--- src/rtl/nmix_tag_accum_if.sv ---
// Bus bundle between the nmix mixing stage / result consumer and the tag accumulator.
interface nmix_tag_accum_if #(
  parameter int WIDTH = 32
);
  logic             y_valid;
  logic             y_ready;
  logic [WIDTH-1:0] y_data;
  logic             y_last;
  logic [WIDTH-1:0] ref_tag;
  logic             ref_valid;
  logic [WIDTH-1:0] tag;
  logic             tag_valid;
  logic             tag_match;
  logic             err_len;
  logic             out_ack;

  modport master (
    output y_valid, y_data, y_last, ref_tag, ref_valid, out_ack,
    input  y_ready, tag, tag_valid, tag_match, err_len
  );

  modport slave (
    input  y_valid, y_data, y_last, ref_tag, ref_valid, out_ack,
    output y_ready, tag, tag_valid, tag_match, err_len
  );
endinterface

--- src/rtl/nmix_tag_accum.sv ---
// MAC tag accumulator: folds mixed words into a rotate/XOR accumulator, then
// emits a tag plus a compare against a received reference tag and holds it
// until the consumer acknowledges.
module nmix_tag_accum #(
  parameter int          WIDTH     = 32,
  parameter int          MAX_WORDS = 16,
  parameter int          ROT       = 5,
  parameter logic [31:0] IV        = 32'h0000_0001
) (
  input  logic             clk,
  input  logic             reset,
  nmix_tag_accum_if.slave  bus
);

  localparam int CW = $clog2(MAX_WORDS + 1);
  localparam int RS = ROT % WIDTH;
  localparam logic [WIDTH-1:0] IV_W = IV[WIDTH-1:0];

  typedef enum logic [1:0] {IDLE, ACCUM, FINAL, HOLD} state_t;

  state_t           state, state_next;
  logic [WIDTH-1:0] acc, acc_next;
  logic [CW-1:0]    count, count_next;
  logic [WIDTH-1:0] tag_reg, tag_next;
  logic             match_reg, match_next;
  logic             err_reg, err_next;
  logic             ref_seen, ref_seen_next;
  logic [WIDTH-1:0] ref_reg, ref_next;

  logic             transfer;
  logic [CW-1:0]    count_inc;
  logic [WIDTH-1:0] acc_step;
  logic [WIDTH-1:0] computed_tag;
  logic [WIDTH-1:0] cmp_ref;
  logic             cmp_seen;

  // Full-width circular left rotate.
  function automatic logic [WIDTH-1:0] rotl(input logic [WIDTH-1:0] v);
    if (RS == 0) return v;
    return (v << RS) | (v >> (WIDTH - RS));
  endfunction

  assign bus.y_ready   = (state == IDLE) || (state == ACCUM);
  assign bus.tag_valid = (state == HOLD);
  assign bus.tag       = tag_reg;
  assign bus.tag_match = match_reg;
  assign bus.err_len   = err_reg;

  assign transfer     = bus.y_valid && bus.y_ready;
  assign count_inc    = count + CW'(1);
  assign acc_step     = rotl(acc) ^ bus.y_data;
  assign computed_tag = acc + WIDTH'(count);
  // A reference arriving in the same cycle as FINAL must take part in the compare.
  assign cmp_ref      = bus.ref_valid ? bus.ref_tag : ref_reg;
  assign cmp_seen     = bus.ref_valid || ref_seen;

  // Next-state and datapath decode; every register holds unless a rule below fires.
  always_comb begin
    state_next    = state;
    acc_next      = acc;
    count_next    = count;
    tag_next      = tag_reg;
    match_next    = match_reg;
    err_next      = err_reg;
    ref_seen_next = ref_seen;
    ref_next      = ref_reg;

    if (state != HOLD && bus.ref_valid) begin
      ref_next      = bus.ref_tag;
      ref_seen_next = 1'b1;
    end

    case (state)
      IDLE: begin
        if (transfer) begin
          acc_next   = acc_step;
          count_next = CW'(1);
          state_next = bus.y_last ? FINAL : ACCUM;
        end
      end
      ACCUM: begin
        if (transfer) begin
          acc_next   = acc_step;
          count_next = count_inc;
          if (bus.y_last) begin
            state_next = FINAL;
          end else if (count_inc == CW'(MAX_WORDS)) begin
            err_next   = 1'b1;
            state_next = FINAL;
          end
        end
      end
      FINAL: begin
        tag_next   = computed_tag;
        match_next = cmp_seen && (cmp_ref == computed_tag) && !err_reg;
        state_next = HOLD;
      end
      HOLD: begin
        if (bus.out_ack) begin
          match_next    = 1'b0;
          err_next      = 1'b0;
          ref_seen_next = 1'b0;
          acc_next      = IV_W;
          count_next    = '0;
          state_next    = IDLE;
        end
      end
      default: state_next = IDLE;
    endcase
  end

  // State and datapath registers with asynchronous clear.
  always_ff @(posedge clk or negedge reset) begin
    if (!reset) begin
      state     <= IDLE;
      acc       <= IV_W;
      count     <= '0;
      tag_reg   <= '0;
      match_reg <= 1'b0;
      err_reg   <= 1'b0;
      ref_seen  <= 1'b0;
      ref_reg   <= '0;
    end else begin
      state     <= state_next;
      acc       <= acc_next;
      count     <= count_next;
      tag_reg   <= tag_next;
      match_reg <= match_next;
      err_reg   <= err_next;
      ref_seen  <= ref_seen_next;
      ref_reg   <= ref_next;
    end
  end

endmodule

--- src/flat_wrapper.sv ---
// flat-port wrapper written by rule: the top's interface ports become plain ports
module nmix_tag_accum_flat 
#(
  parameter int          WIDTH     = 32,
  parameter int          MAX_WORDS = 16,
  parameter int          ROT       = 5,
  parameter logic [31:0] IV        = 32'h0000_0001
)
  (clk, reset, bus_y_valid, bus_y_data, bus_y_last, bus_ref_tag, bus_ref_valid, bus_out_ack, bus_y_ready, bus_tag, bus_tag_valid, bus_tag_match, bus_err_len);
  nmix_tag_accum_if #(.WIDTH(WIDTH)) bus_i ();
  input  logic clk;
  input  logic reset;
  input wire logic [$bits(bus_i.y_valid)-1:0] bus_y_valid;
  input wire logic [$bits(bus_i.y_data)-1:0] bus_y_data;
  input wire logic [$bits(bus_i.y_last)-1:0] bus_y_last;
  input wire logic [$bits(bus_i.ref_tag)-1:0] bus_ref_tag;
  input wire logic [$bits(bus_i.ref_valid)-1:0] bus_ref_valid;
  input wire logic [$bits(bus_i.out_ack)-1:0] bus_out_ack;
  output wire logic [$bits(bus_i.y_ready)-1:0] bus_y_ready;
  output wire logic [$bits(bus_i.tag)-1:0] bus_tag;
  output wire logic [$bits(bus_i.tag_valid)-1:0] bus_tag_valid;
  output wire logic [$bits(bus_i.tag_match)-1:0] bus_tag_match;
  output wire logic [$bits(bus_i.err_len)-1:0] bus_err_len;
  assign bus_i.y_valid = bus_y_valid;
  assign bus_i.y_data = bus_y_data;
  assign bus_i.y_last = bus_y_last;
  assign bus_i.ref_tag = bus_ref_tag;
  assign bus_i.ref_valid = bus_ref_valid;
  assign bus_i.out_ack = bus_out_ack;
  assign bus_y_ready = bus_i.y_ready;
  assign bus_tag = bus_i.tag;
  assign bus_tag_valid = bus_i.tag_valid;
  assign bus_tag_match = bus_i.tag_match;
  assign bus_err_len = bus_i.err_len;
  nmix_tag_accum #(.WIDTH(WIDTH), .MAX_WORDS(MAX_WORDS), .ROT(ROT), .IV(IV)) u_core (.clk(clk), .reset(reset), .bus(bus_i));
endmodule
--- config.mk ---
export PLATFORM = asap7
export DESIGN_NAME = nmix_tag_accum_flat
export DESIGN_NICKNAME = d
export VERILOG_FILES = /design/src/rtl/nmix_tag_accum_if.sv /design/src/rtl/nmix_tag_accum.sv /design/src/flat_wrapper.sv
export SDC_FILE = /design/constraint.sdc
export NUM_CORES = 1
export LEC_CHECK = 0
export BUFFER_PORTS_ARGS = -buffer_cell BUFx4_ASAP7_75t_R
export CORE_MARGIN = 1.5
export CORE_UTILIZATION = 64
export CORNER = TC
export CTS_BUF_LIST = BUFx4_ASAP7_75t_R
export CTS_CLUSTER_DIAMETER = 30
export DETAILED_ROUTE_END_ITERATION = 10
export GPL_TIMING_DRIVEN = 0
export HOLD_SLACK_MARGIN = 8.0
export PLACE_DENSITY = 0.88
export RECOVER_POWER = 50
export SKIP_LAST_GASP = 1
export SYNTH_ARGS = -nofsm -noshare
export SYNTH_HDL_FRONTEND = slang
export SYNTH_SLANG_ARGS = --single-unit
--- constraint.sdc ---
# times in ps, capacitances in fF
create_clock -name clk -period 960 [get_ports clk]
set_input_delay 96 -clock clk [delete_from_list [all_inputs] [get_ports clk]]
set_output_delay 96 -clock clk [all_outputs]
set_load 0.5 [all_outputs]
==> run_results.csv, run 1 <==
group,metric,value,unit
outcome,outcome,"finished, final reports clean",
global_routing,grt.overflow.total,0,
clock_network,clock_sinks,106,
power,p_clk_share,8.8,%
synthesis,synthArstFlopShare,100,%
timing,post-route-period-util,46.9,%
routing,vias_per_cell,7.28,
critical_path,path_buf_inv,0,
timing,tightest_slew,250,ps
synthesis,synth_area,103,µm²
routing,drc,0,
synthesis,synth.avg_cell_area,0.140,µm²
critical_path,critical_path_class,"reg -> reg",
clock_network,root_buffer,"BUFx4",
clock_network,htree_num_levels,3,
power,swShare,38.5,%
clock_network,cts-buffers-inserted,9,
global_routing,grt_use_m2,26.1,%
clock_network,path_clk_slew,32,ps
global_routing,grt-busiest-layer,"M2",
timing,maxSlewViolCount,0,
routing,drtIter0Drc,195,
timing,setup_viol_count_final,0,
floorplanning,die_area,247,µm²
timing,slew_headroom,21.9,%
clock_network,cts_setup_buffers,0,
timing,hold_ws,16.2,ps
power,power_leakage,84.5,nW
synthesis,seq_area_frac_synth,38.9,%
placement,dp.final_hpwl,1.84,mm
placement,place_ws,522,ps
synthesis,syn_inst,741,
placement,portBuffers,104,
synthesis,ys.flop_type,"DFFASRHQNx1",
timing,period_minus_slack,450,ps
synthesis,ys_types,46,
global_routing,grt_pass1_vias,6879,
finish,nets,1034,
timing,skew,5.17,ps
timing,rsz0062_at_grt,"false",
floorplanning,ioPinCount,106,
finish,mostFrequentLayoutCell,"AO21x1",
finish,final_core_util,77.9,%
clock_network,cts_tree,"built",
global_routing,grt_use_total,11.5,%
critical_path,cp.arrival,503,ps
synthesis,synth_warnings,1,
routing,drtAntennaViolNets,0,
routing,wire_per_inst,2.22,µm
critical_path,worst_path_max_delay_cell,"DFFASRHQNx1",
critical_path,cp-end-kind,"flop",
clock_network,cts_resized,0,
floorplanning,row_count,46,
clock_network,clkLatencyLatePin,69,ps
global_routing,grt_max_degree,107,
min_path,hp-class,"in -> async",
floorplanning,die_x,15.7,µm
global_routing,m4_usage,3.07,%
global_routing,grt_util_m3,23.5,%
timing,hold_violations,0,
timing,worst_slack,510,ps
clock_network,cts_buffer_depth,2,
routing,dr_wl_m4,306,µm
job,maxCapViolCount,0,
timing,max_freq,2.22,GHz
routing,routed_wl,2.35,mm
critical_path,critPathRequiredTime,1013,ps
routing,route.vias.total,7712,
finish,n_antenna_cell,0,
routing,wl_m2,764,µm
floorplanning,start_util,65.6,%
routing,drt_first_pass_iters,4,
placement,gp_congestion,0.587,
finish,syn2layout_area_growth,18.8,%
routing,wl_m3,1.17,mm
power,seq_power_share,33.5,%
critical_path,crit_family,"simple AND/OR/NAND/NOR gates",
critical_path,start_kind,"flop",
power,comb_power_share,57.7,%
floorplanning,fp.dieH,15.7,µm
critical_path,path_max_fanout,6,
power,peakVddDrop,1.75,mV
finish,num-fill-cells,768,
critical_path,slowest_delay,90,ps
synthesis,synth-seq-cells,106,
clock_network,postCtsHoldBufs,0,
power,switchingPower,0.291,mW
power,p_int,0.465,mW
floorplanning,core,158,µm²
timing,finalSetupTns,0,ps
finish,final_cell_mix,"AO21x1, BUFx4, DFFASRHQNx1, TIEHIx1",
critical_path,crit_chain,"NOR2x1, FAx1, NOR2x1, AND4x1, OA31x2, AND4x1, OR3x1, AND5x1, AND5x1, AO31x2",
power,power.density,6160,nW/µm²
finish,drive_gt1_share,34.9,%
global_routing,grt_pass1_wl,3.59,mm
power,p_total,0.756,mW
==> cells in the mapped netlist (2+ instances only) <==
cell type,count,area share [%]
DFFASRHQNx1,106,39
AO32x1,2,0.23
OAI21x1,9,1.0
AOI21x1,7,0.79
OR4x1,17,1.7
OA21x2,17,1.7
OA31x2,3,0.63
NAND2x2,2,0.28
INVx1,80,3.4
OA211x2,5,0.56
XNOR2x1,5,0.85
AO21x1,122,10
BUFx2,33,2.3
XOR2x2,10,1.6
BUFx3,6,0.51
AND4x1,7,0.69
OR5x1,10,1.1
OR3x1,12,1.0
AO31x2,5,1.1
AOI211x1,3,0.51
OR2x2,13,1.1
AND3x1,38,3.2
AND2x2,27,2.3
NAND2x1,20,1.7
BUFx6f,5,0.71
NOR2x1,72,6.1
XNOR2x2,80,12
AO21x2,2,0.20
OAI22x1,2,0.28
AND5x1,5,0.56
==> metrics by stage <==
stage / instance area, µm² / instances
floorplan: 108 / 846
global placement: 121 / 1042
detailed placement: 121 / 1042
CTS: 123 / 1058
global route: 123 / 1060
finish: 123 / 1060
==> area by class of cell <==
| type | instances | area [µm²] | area share, % |
|---|---|---|---|
| clock inverters | 7 | 0.569 | 0.463 |
| inverters | 80 | 3.50 | 2.85 |
| clock buffers | 9 | 0.919 | 0.748 |
| well taps | 92 | 2.68 | 2.18 |
| repair buffers | 106 | 10.8 | 8.76 |
| plain buffers | 44 | 3.59 | 2.92 |
| tie cells | 106 | 4.64 | 3.77 |
| multi-input cells | 510 | 56.0 | 45.6 |
| flip-flops and latches | 106 | 40.2 | 32.7 |
==> power by group through the flow <==
stage | Combinational, mW | Clock, mW | Sequential (mW)
final | 0.436 | 0.0665 | 0.253
after detailed placement | 0.435 | 0 | 0.256
after global placement | 0.429 | 0 | 0.256
after CTS | 0.436 | 0.0663 | 0.253
after floorplan | 0.351 | 0 | 0.249
after global routing | 0.454 | 0.0705 | 0.257
==> routing by layer <==
metal / vias to the layer above / part of all wire, %
M1: 2796 / -
M2: 4206 / 33
M3: 626 / 50
M4: 84 / 13
M5: 0 / 4.4
M6: 0 / 0
M7: - / 0
==> worst reg2reg max path, stage by stage (launching register included) <==
cell and delay, ps:
DFFASRHQNx1 90, NOR2x1 27, FAx1 39, NOR2x1 18
AND4x1 42, OA31x2 48, AND4x1 47, OR3x1 20
AND5x1 40, AND5x1 40, AO31x2 23
==> cell families after synthesis <==
group                      after synthesis  share of synthesized area [%]
DFF                                    106                           38.9
xor gates and xnor gates                95                           14.8
buffers and inverters                  124                           6.93
adders and majority gates                2                          0.339
other                                    1                         0.0423
AOI/OAI and AO/OA                      184                           18.5
and+or+nand+nor                        229                           20.5
==> path summary, 6_finish.rpt <==
| check | endpoint | slack (ps) | from | cells after the start |
|---|---|---|---|---|
| setup / recovery | u_core.bus.tag_match$_DFFE_PN0P_ | 510 | u_core.acc[0]$_DFFE_PN1P_ | 10 |
| hold / removal | u_core.ref_reg[2]$_DFFE_PN0P_ | 16 | reset | 1 |
| setup reg to reg | u_core.bus.tag_match$_DFFE_PN0P_ | 510 | u_core.acc[0]$_DFFE_PN1P_ | 10 |
| hold reg to reg | u_core.ref_seen$_DFF_PN0_ | 56 | u_core.ref_seen$_DFF_PN0_ | 1 |
| max in group asynchronous | u_core.acc[19]$_DFFE_PN0P_ | 666 | reset | 3 |
| min in group clk | u_core.ref_reg[15]$_DFFE_PN0P_ | 49 | bus_ref_tag[15] | 2 |
Power figures use the tool's default switching activity.
==> run 2, diff against run 1 <==
- ABC_AREA: default -> 1
- CORE_UTILIZATION: 64 -> 55
- PLACE_DENSITY: 0.88 -> 0.81
- clock period: 960 -> 369 ps (I/O delays scaled with it)
==> run 2 against run 1 <==
Against the previous run:
- the flow now finishes with violations (max-capacitance violations, max-slew violations, negative setup slack)
- worst setup slack worse by 530 ps
- via count up 7.9%
- wire length up 5.3%
- design area up 12%
- non-clock buffer count up 97
- critical path depth up 6
- final cell count up 20%
- sequential share of layout area down 3.6 points
- clock skew up 1.7 ps
- synthesized cell count up 15%
- clock power rose to 2.7 times the previous value
- critical endpoint unchanged
- first-iteration DRC count down 11%
==> run_results.csv, run 2 <==
group,metric,value,unit
outcome,outcome,"finished with violations",
outcome,violations,"max-capacitance violations, max-slew violations, negative setup slack",
clock_network,clkLatencyLatePin,70,ps
global_routing,grt.overflow.total,0,
timing,worst_slack,-17.2,ps
global_routing,grt_use_total,10.2,%
routing,vias_per_cell,6.55,
placement,portBuffers,105,
routing,drt_first_pass_iters,4,
routing,routed_wl,2.47,mm
power,comb_power_share,61.5,%
clock_network,cts_buffer_depth,2,
finish,drive_gt1_share,35.8,%
finish,n_antenna_cell,0,
critical_path,cp.arrival,437,ps
routing,route.vias.total,8322,
placement,place_inst,1167,
synthesis,synth_warnings,1,
synthesis,ys_types,37,
synthesis,synthArstFlopShare,100,%
synthesis,synth_area,111,µm²
synthesis,ys.flop_type,"DFFASRHQNx1",
power,peakVddDrop,4.86,mV
critical_path,critical_path_class,"reg -> reg",
timing,max_freq,2.59,GHz
synthesis,seq_area_frac_synth,36.3,%
timing,skew,6.83,ps
synthesis,synth_top_cell_by_area,"DFFASRHQNx1",
global_routing,grt_max_degree,107,
timing,maxSlewViolCount,107,
finish,mostFrequentLayoutCell,"BUFx4",
finish,layoutNonFillerInstCount,1271,
routing,drtIter0Drc,173,
floorplanning,core,199,µm²
power,p_clk_share,8.6,%
timing,rsz0062_at_grt,"true",
critical_path,path_max_fanout,5,
synthesis,yosys.area.top_type_share,36.3,%
clock_network,clock_sinks,106,
floorplanning,die_area,295,µm²
timing,slew_headroom,-54.5,%
synthesis,yosys-top-cells-area,"DFFASRHQNx1, NOR2x1, XOR2x2, AO21x1, NAND2x1",
finish,num-fill-cells,1036,
placement,gp_congestion,0.579,
timing,setup_viol_count_final,1,
clock_network,cts_tree,"built",
critical_path,start_kind,"flop",
min_path,hp-class,"in -> reg",
clock_network,cts-buffers-inserted,9,
critical_path,cp-end-kind,"flop",
synthesis,synth-seq-cells,106,
power,switchingPower,0.891,mW
critical_path,critPathRequiredTime,420,ps
global_routing,grt_pass1_wl,3.90,mm
routing,wire_per_inst,1.95,µm
synthesis,syn_inst,853,
clock_network,htree_num_levels,3,
power,swShare,42.4,%
placement,dp.final_hpwl,1.90,mm
timing,hold_violations,0,
power,seq_power_share,29.9,%
synthesis,yosys.cell_count.top_type,"NOR2x1",
power,power.density,15200,nW/µm²
routing,drc,0,
floorplanning,start_util,55.7,%
clock_network,root_buffer,"BUFx4",
floorplanning,row_count,52,
power,p_int,1.21,mW
timing,period_minus_slack,386,ps
timing,finalSetupTns,-17.2,ps
job,maxCapViolCount,1,
routing,drtAntennaViolNets,0,
synthesis,synth.avg_cell_area,0.130,µm²
floorplanning,die_x,17.2,µm
finish,final_cell_mix,"BUFx4, BUFx2, NOR2x1, DFFASRHQNx1, TIEHIx1",
synthesis,synthTopCellsByCount,"NOR2x1, DFFASRHQNx1, INVx1, AO21x1, NAND2x1",
finish,syn2layout_area_growth,24.8,%
finish,nets,1233,
floorplanning,ioPinCount,106,
timing,tightest_slew,494,ps
floorplanning,fp.dieH,17.2,µm
global_routing,grt_pass1_vias,7806,
clock_network,path_clk_slew,34,ps
power,power_leakage,103,nW
timing,post-route-period-util,105,%
## run 2: repair_timing
item,4_1_cts,5_1_grt
hold buffers,62,3
setup endpoints to repair,3,1
setup buffers,22,1
gates resized for setup,10,0
endpoints found under the hold margin,32,3
gates cloned,0,0
pin swaps,16,0
## run 2: cell families after synthesis
logic type / count (synthesis) / synth area share, %
compound gates: 199 / 18.5
simple gates: 317 / 27.0
fa+ha+maj: 1 / 0.184
xor+xnor: 66 / 9.59
buf+inv: 163 / 8.37
flops: 106 / 36.3
other cells: 1 / 0.0395
## run 2: stage by stage
| stage | utilization, % | power (mW) | hold slack [ps] | setup slack [ps] | instance area, µm² |
|---|---|---|---|---|---|
| 6_report | 69.5 | 2.10 | 12.2 | -17.2 | 138 |
| 5_1_grt | 69.5 | 2.18 | 8.25 | -33.4 | 138 |
| 4_1_cts | 69.4 | 2.10 | 8.14 | -12.5 | 138 |
| 3_5_place_dp | 65.0 | 1.88 | 68.1 | -44.2 | 129 |
| 3_3_place_gp | 65.0 | 1.87 | 68.5 | -41.3 | 129 |
| 2_1_floorplan | - | 1.64 | 10.2 | -13.6 | 115 |
## run 2: layer usage
layer  global-route usage (%)  vias to the layer above  wire length [µm]  part of all wire (%)
M3                       21.8                      518              1280                    52
M1                          -                     3210                 -                     -
M6                          0                        0                 0                     0
M4                       2.08                       86               239                   9.7
M5                       2.99                        0                97                   3.9
M2                       22.6                     4508               851                    34
M7                          0                        -                 0                     0
## run 2: final cells by class
cell class                      instances  area, µm²  share of cell area [%]
Buffer                                 54       4.43                    3.21
Clock inverter                          5      0.860                   0.623
Sequential cell                       106       40.2                    29.1
Clock buffer                           11       1.12                   0.813
Multi-Input combinational cell        583       61.5                    44.5
Tap cell                              104       3.03                    2.20
Tie cell                              106       4.64                    3.36
Inverter                              109       4.94                    3.58
Timing Repair Buffer                  193       17.4                    12.6
## run 2: final timing paths
check	from	depth (start not counted)	slack, ps	end
worst max-delay path	u_core.acc[0]$_DFFE_PN1P_	16	-17	u_core.bus.tag_match$_DFFE_PN0P_
worst min-delay path	bus_y_data[9]	4	12	u_core.acc[9]$_DFFE_PN0P_
worst max register to register	u_core.acc[0]$_DFFE_PN1P_	16	-17	u_core.bus.tag_match$_DFFE_PN0P_
worst min register to register	u_core.acc[7]$_DFFE_PN0P_	1	66	u_core.acc[7]$_DFFE_PN0P_
max in group asynchronous	reset	1	151	u_core.acc[0]$_DFFE_PN1P_
min in group asynchronous	reset	1	70	u_core.acc[2]$_DFFE_PN0P_
## run 2: power by group through the flow
| stage | clock [mW] | combinational [mW] | sequential (mW) |
|---|---|---|---|
| global placement | 0 | 1.23 | 0.640 |
| CTS | 0.181 | 1.29 | 0.631 |
| global route | 0.191 | 1.35 | 0.639 |
| floorplan | 0 | 1.01 | 0.628 |
| detailed placement | 0 | 1.24 | 0.643 |
| finish | 0.180 | 1.29 | 0.630 |
## run 2: critical path, cell delays in order (launching register included)
cell and delay, ps:
DFFASRHQNx1 64, BUFx6f 21, NOR2x2 12, FAx1 27
INVx2 24, NAND3x2 24, NOR2x1 14, OAI21x1 33
BUFx3 32, OAI21x1 15, NAND3x1 25, NAND2x1 14
NOR2x1 14, NAND2x1 11, NOR2x1 12, NAND2x1 11
OAI21x1 12
==> run 3, diff against run 2 <==
- PLACE_DENSITY: 0.81 -> default
- PLACE_DENSITY_LB_ADDON: default -> 0.12
- RECOVER_POWER: 50 -> default
==> run 3 against run 2 <==
Against the previous run:
- sequential share of layout area down 0.34 points
- highest routed layer unchanged
- critical endpoint unchanged
- clock power up 4%
- critical path type unchanged
- the flow finishes with violations (negative setup slack)
- clock skew down 0.25 ps
==> run_results.csv, run 3 (synthesis gave the netlist of run 2 again) <==
group,metric,value,unit
outcome,outcome,"finished with violations",
outcome,violations,"negative setup slack",
floorplanning,die_x,17.2,µm
critical_path,path_buf_inv,2,
routing,drtAntennaViolNets,0,
timing,tightest_slew,293,ps
finish,num-fill-cells,1123,
routing,dr_wl_m4,242,µm
timing,hold_ws,8.38,ps
global_routing,grt_max_degree,107,
finish,final_cell_mix,"BUFx4, BUFx2, NOR2x1, DFFASRHQNx1, TIEHIx1",
timing,period_minus_slack,392,ps
power,peakVddDrop,4.60,mV
timing,slew_headroom,8.34,%
routing,wire_per_inst,1.98,µm
finish,final_core_util,70.4,%
timing,finalSetupTns,-22.8,ps
global_routing,grt_pass1_vias,7843,
critical_path,critPathRequiredTime,420,ps
clock_network,cts-buffers-inserted,9,
routing,drt_first_pass_iters,3,
timing,hold_violations,0,
clock_network,htree_num_levels,3,
routing,wl_m2,910,µm
critical_path,crit_family,"simple AND/OR/NAND/NOR gates",
floorplanning,ioPinCount,106,
finish,drive_gt1_share,36.7,%
timing,maxSlewViolCount,0,
clock_network,clkLatencyLatePin,70,ps
critical_path,path_max_fanout,6,
timing,worst_slack,-22.8,ps
critical_path,crit_chain,"BUFx6f, NOR2x1, AND3x1, AND2x2, OAI21x1, BUFx3, OR3x1, NAND3x1, NAND2x1, NOR2x1, NAND2x1, NOR2x1, NAND2x1, OAI21x1",
timing,skew,6.58,ps
timing,setup_viol_count_final,1,
placement,gp_congestion,0.600,
clock_network,root_buffer,"BUFx4",
global_routing,grt.overflow.total,0,
placement,place_ws,-49.1,ps
routing,routed_wl,2.55,mm
critical_path,cp-end-kind,"flop",
routing,drc,0,
routing,vias_per_cell,6.62,
timing,post-route-period-util,106,%
timing,rsz0062_at_grt,"true",
placement,portBuffers,105,
critical_path,critical_path_class,"reg -> reg",
finish,mostFrequentLayoutCell,"BUFx4",
routing,top_layer,"M5",
routing,drtIter0Drc,163,
floorplanning,die_area,295,µm²
clock_network,cts_tree,"built",
routing,wl_m3,1.29,mm
finish,syn2layout_area_growth,26.3,%
power,p_total,2.14,mW
job,maxCapViolCount,0,
power,power.density,15300,nW/µm²
min_path,hp-class,"in -> async",
clock_network,path_clk_slew,34,ps
finish,multi_input_area,61.4,µm²
finish,n_antenna_cell,0,
timing,max_freq,2.55,GHz
power,power_leakage,107,nW
critical_path,worst_path_max_delay_cell,"DFFASRHQNx1",
finish,seq_area,40.2,µm²
critical_path,start_kind,"flop",
global_routing,grt_pass1_wl,3.92,mm
floorplanning,start_util,55.7,%
critical_path,slowest_delay,67,ps
floorplanning,core,199,µm²
critical_path,cp.arrival,443,ps
placement,dp.final_hpwl,1.93,mm
clock_network,cts_buffer_depth,2,
routing,route.vias.total,8531,
clock_network,clock_sinks,106,
floorplanning,row_count,52,
floorplanning,fp.dieH,17.2,µm
finish,nets,1250,
global_routing,grt_use_total,10.3,%
run 3: timing repair:
item,in CTS,in global routing
endpoints found under the setup margin,4,3
endpoints found under the hold margin,32,6
resized for setup,12,5
hold buffers,63,6
setup buffers,24,12
pin swaps,17,16
run 3: worst reg2reg max path, delay by kind of cell, from the launching register on:
kind,cells,stage delay (ps)
flops,1,67
compound gates,2,44
buf+inv,2,60
simple gates,10,202
run 3: area by class of cell:
type | instances | area share, %
multi-input combinational | 583 | 43.9
sequential | 106 | 28.7
timing repair buffer | 210 | 13.7
inverter | 109 | 3.56
tie | 106 | 3.32
buffer | 54 | 3.24
tap | 104 | 2.17
clock inverter | 7 | 0.688
clock buffer | 9 | 0.657
run 3: layer usage:
metal	track usage (%)	vias up
M1	-	3243
M2	23.1	4686
M3	21.2	519
M4	2.43	83
M5	3.26	0
M6	0	0
M7	0	-
run 3: through the flow:
step                std cells  instance area, µm²
floorplan                 958                 115
global placement         1167                 129
detailed placement       1167                 129
CTS                      1270                 138
global route             1288                 140
finish                   1288                 140
run 3: worst paths after layout:
path / from / depth (start not counted) / end / slack [ps]
min in group clk: bus_y_data[8] / 4 / u_core.acc[8]$_DFFE_PN0P_ / 11
min: reset / 1 / u_core.ref_reg[22]$_DFFE_PN0P_ / 8
max in group asynchronous: reset / 1 / u_core.acc[0]$_DFFE_PN1P_ / 224
min reg2reg: u_core.bus.tag_match$_DFFE_PN0P_ / 2 / u_core.bus.tag_match$_DFFE_PN0P_ / 67
max: u_core.acc[11]$_DFFE_PN0P_ / 14 / u_core.bus.tag_match$_DFFE_PN0P_ / -23
max reg2reg: u_core.acc[11]$_DFFE_PN0P_ / 14 / u_core.bus.tag_match$_DFFE_PN0P_ / -23
run 3: where the power goes:
group | switching, mW | total [mW] | internal [mW] | leakage, nW
logic | 0.683 | 1.33 | 0.646 | 87.4
clock network | 0.130 | 0.187 | 0.0571 | 2.02
registers | 0.101 | 0.628 | 0.526 | 17.1
total | 0.914 | 2.14 | 1.23 | 107
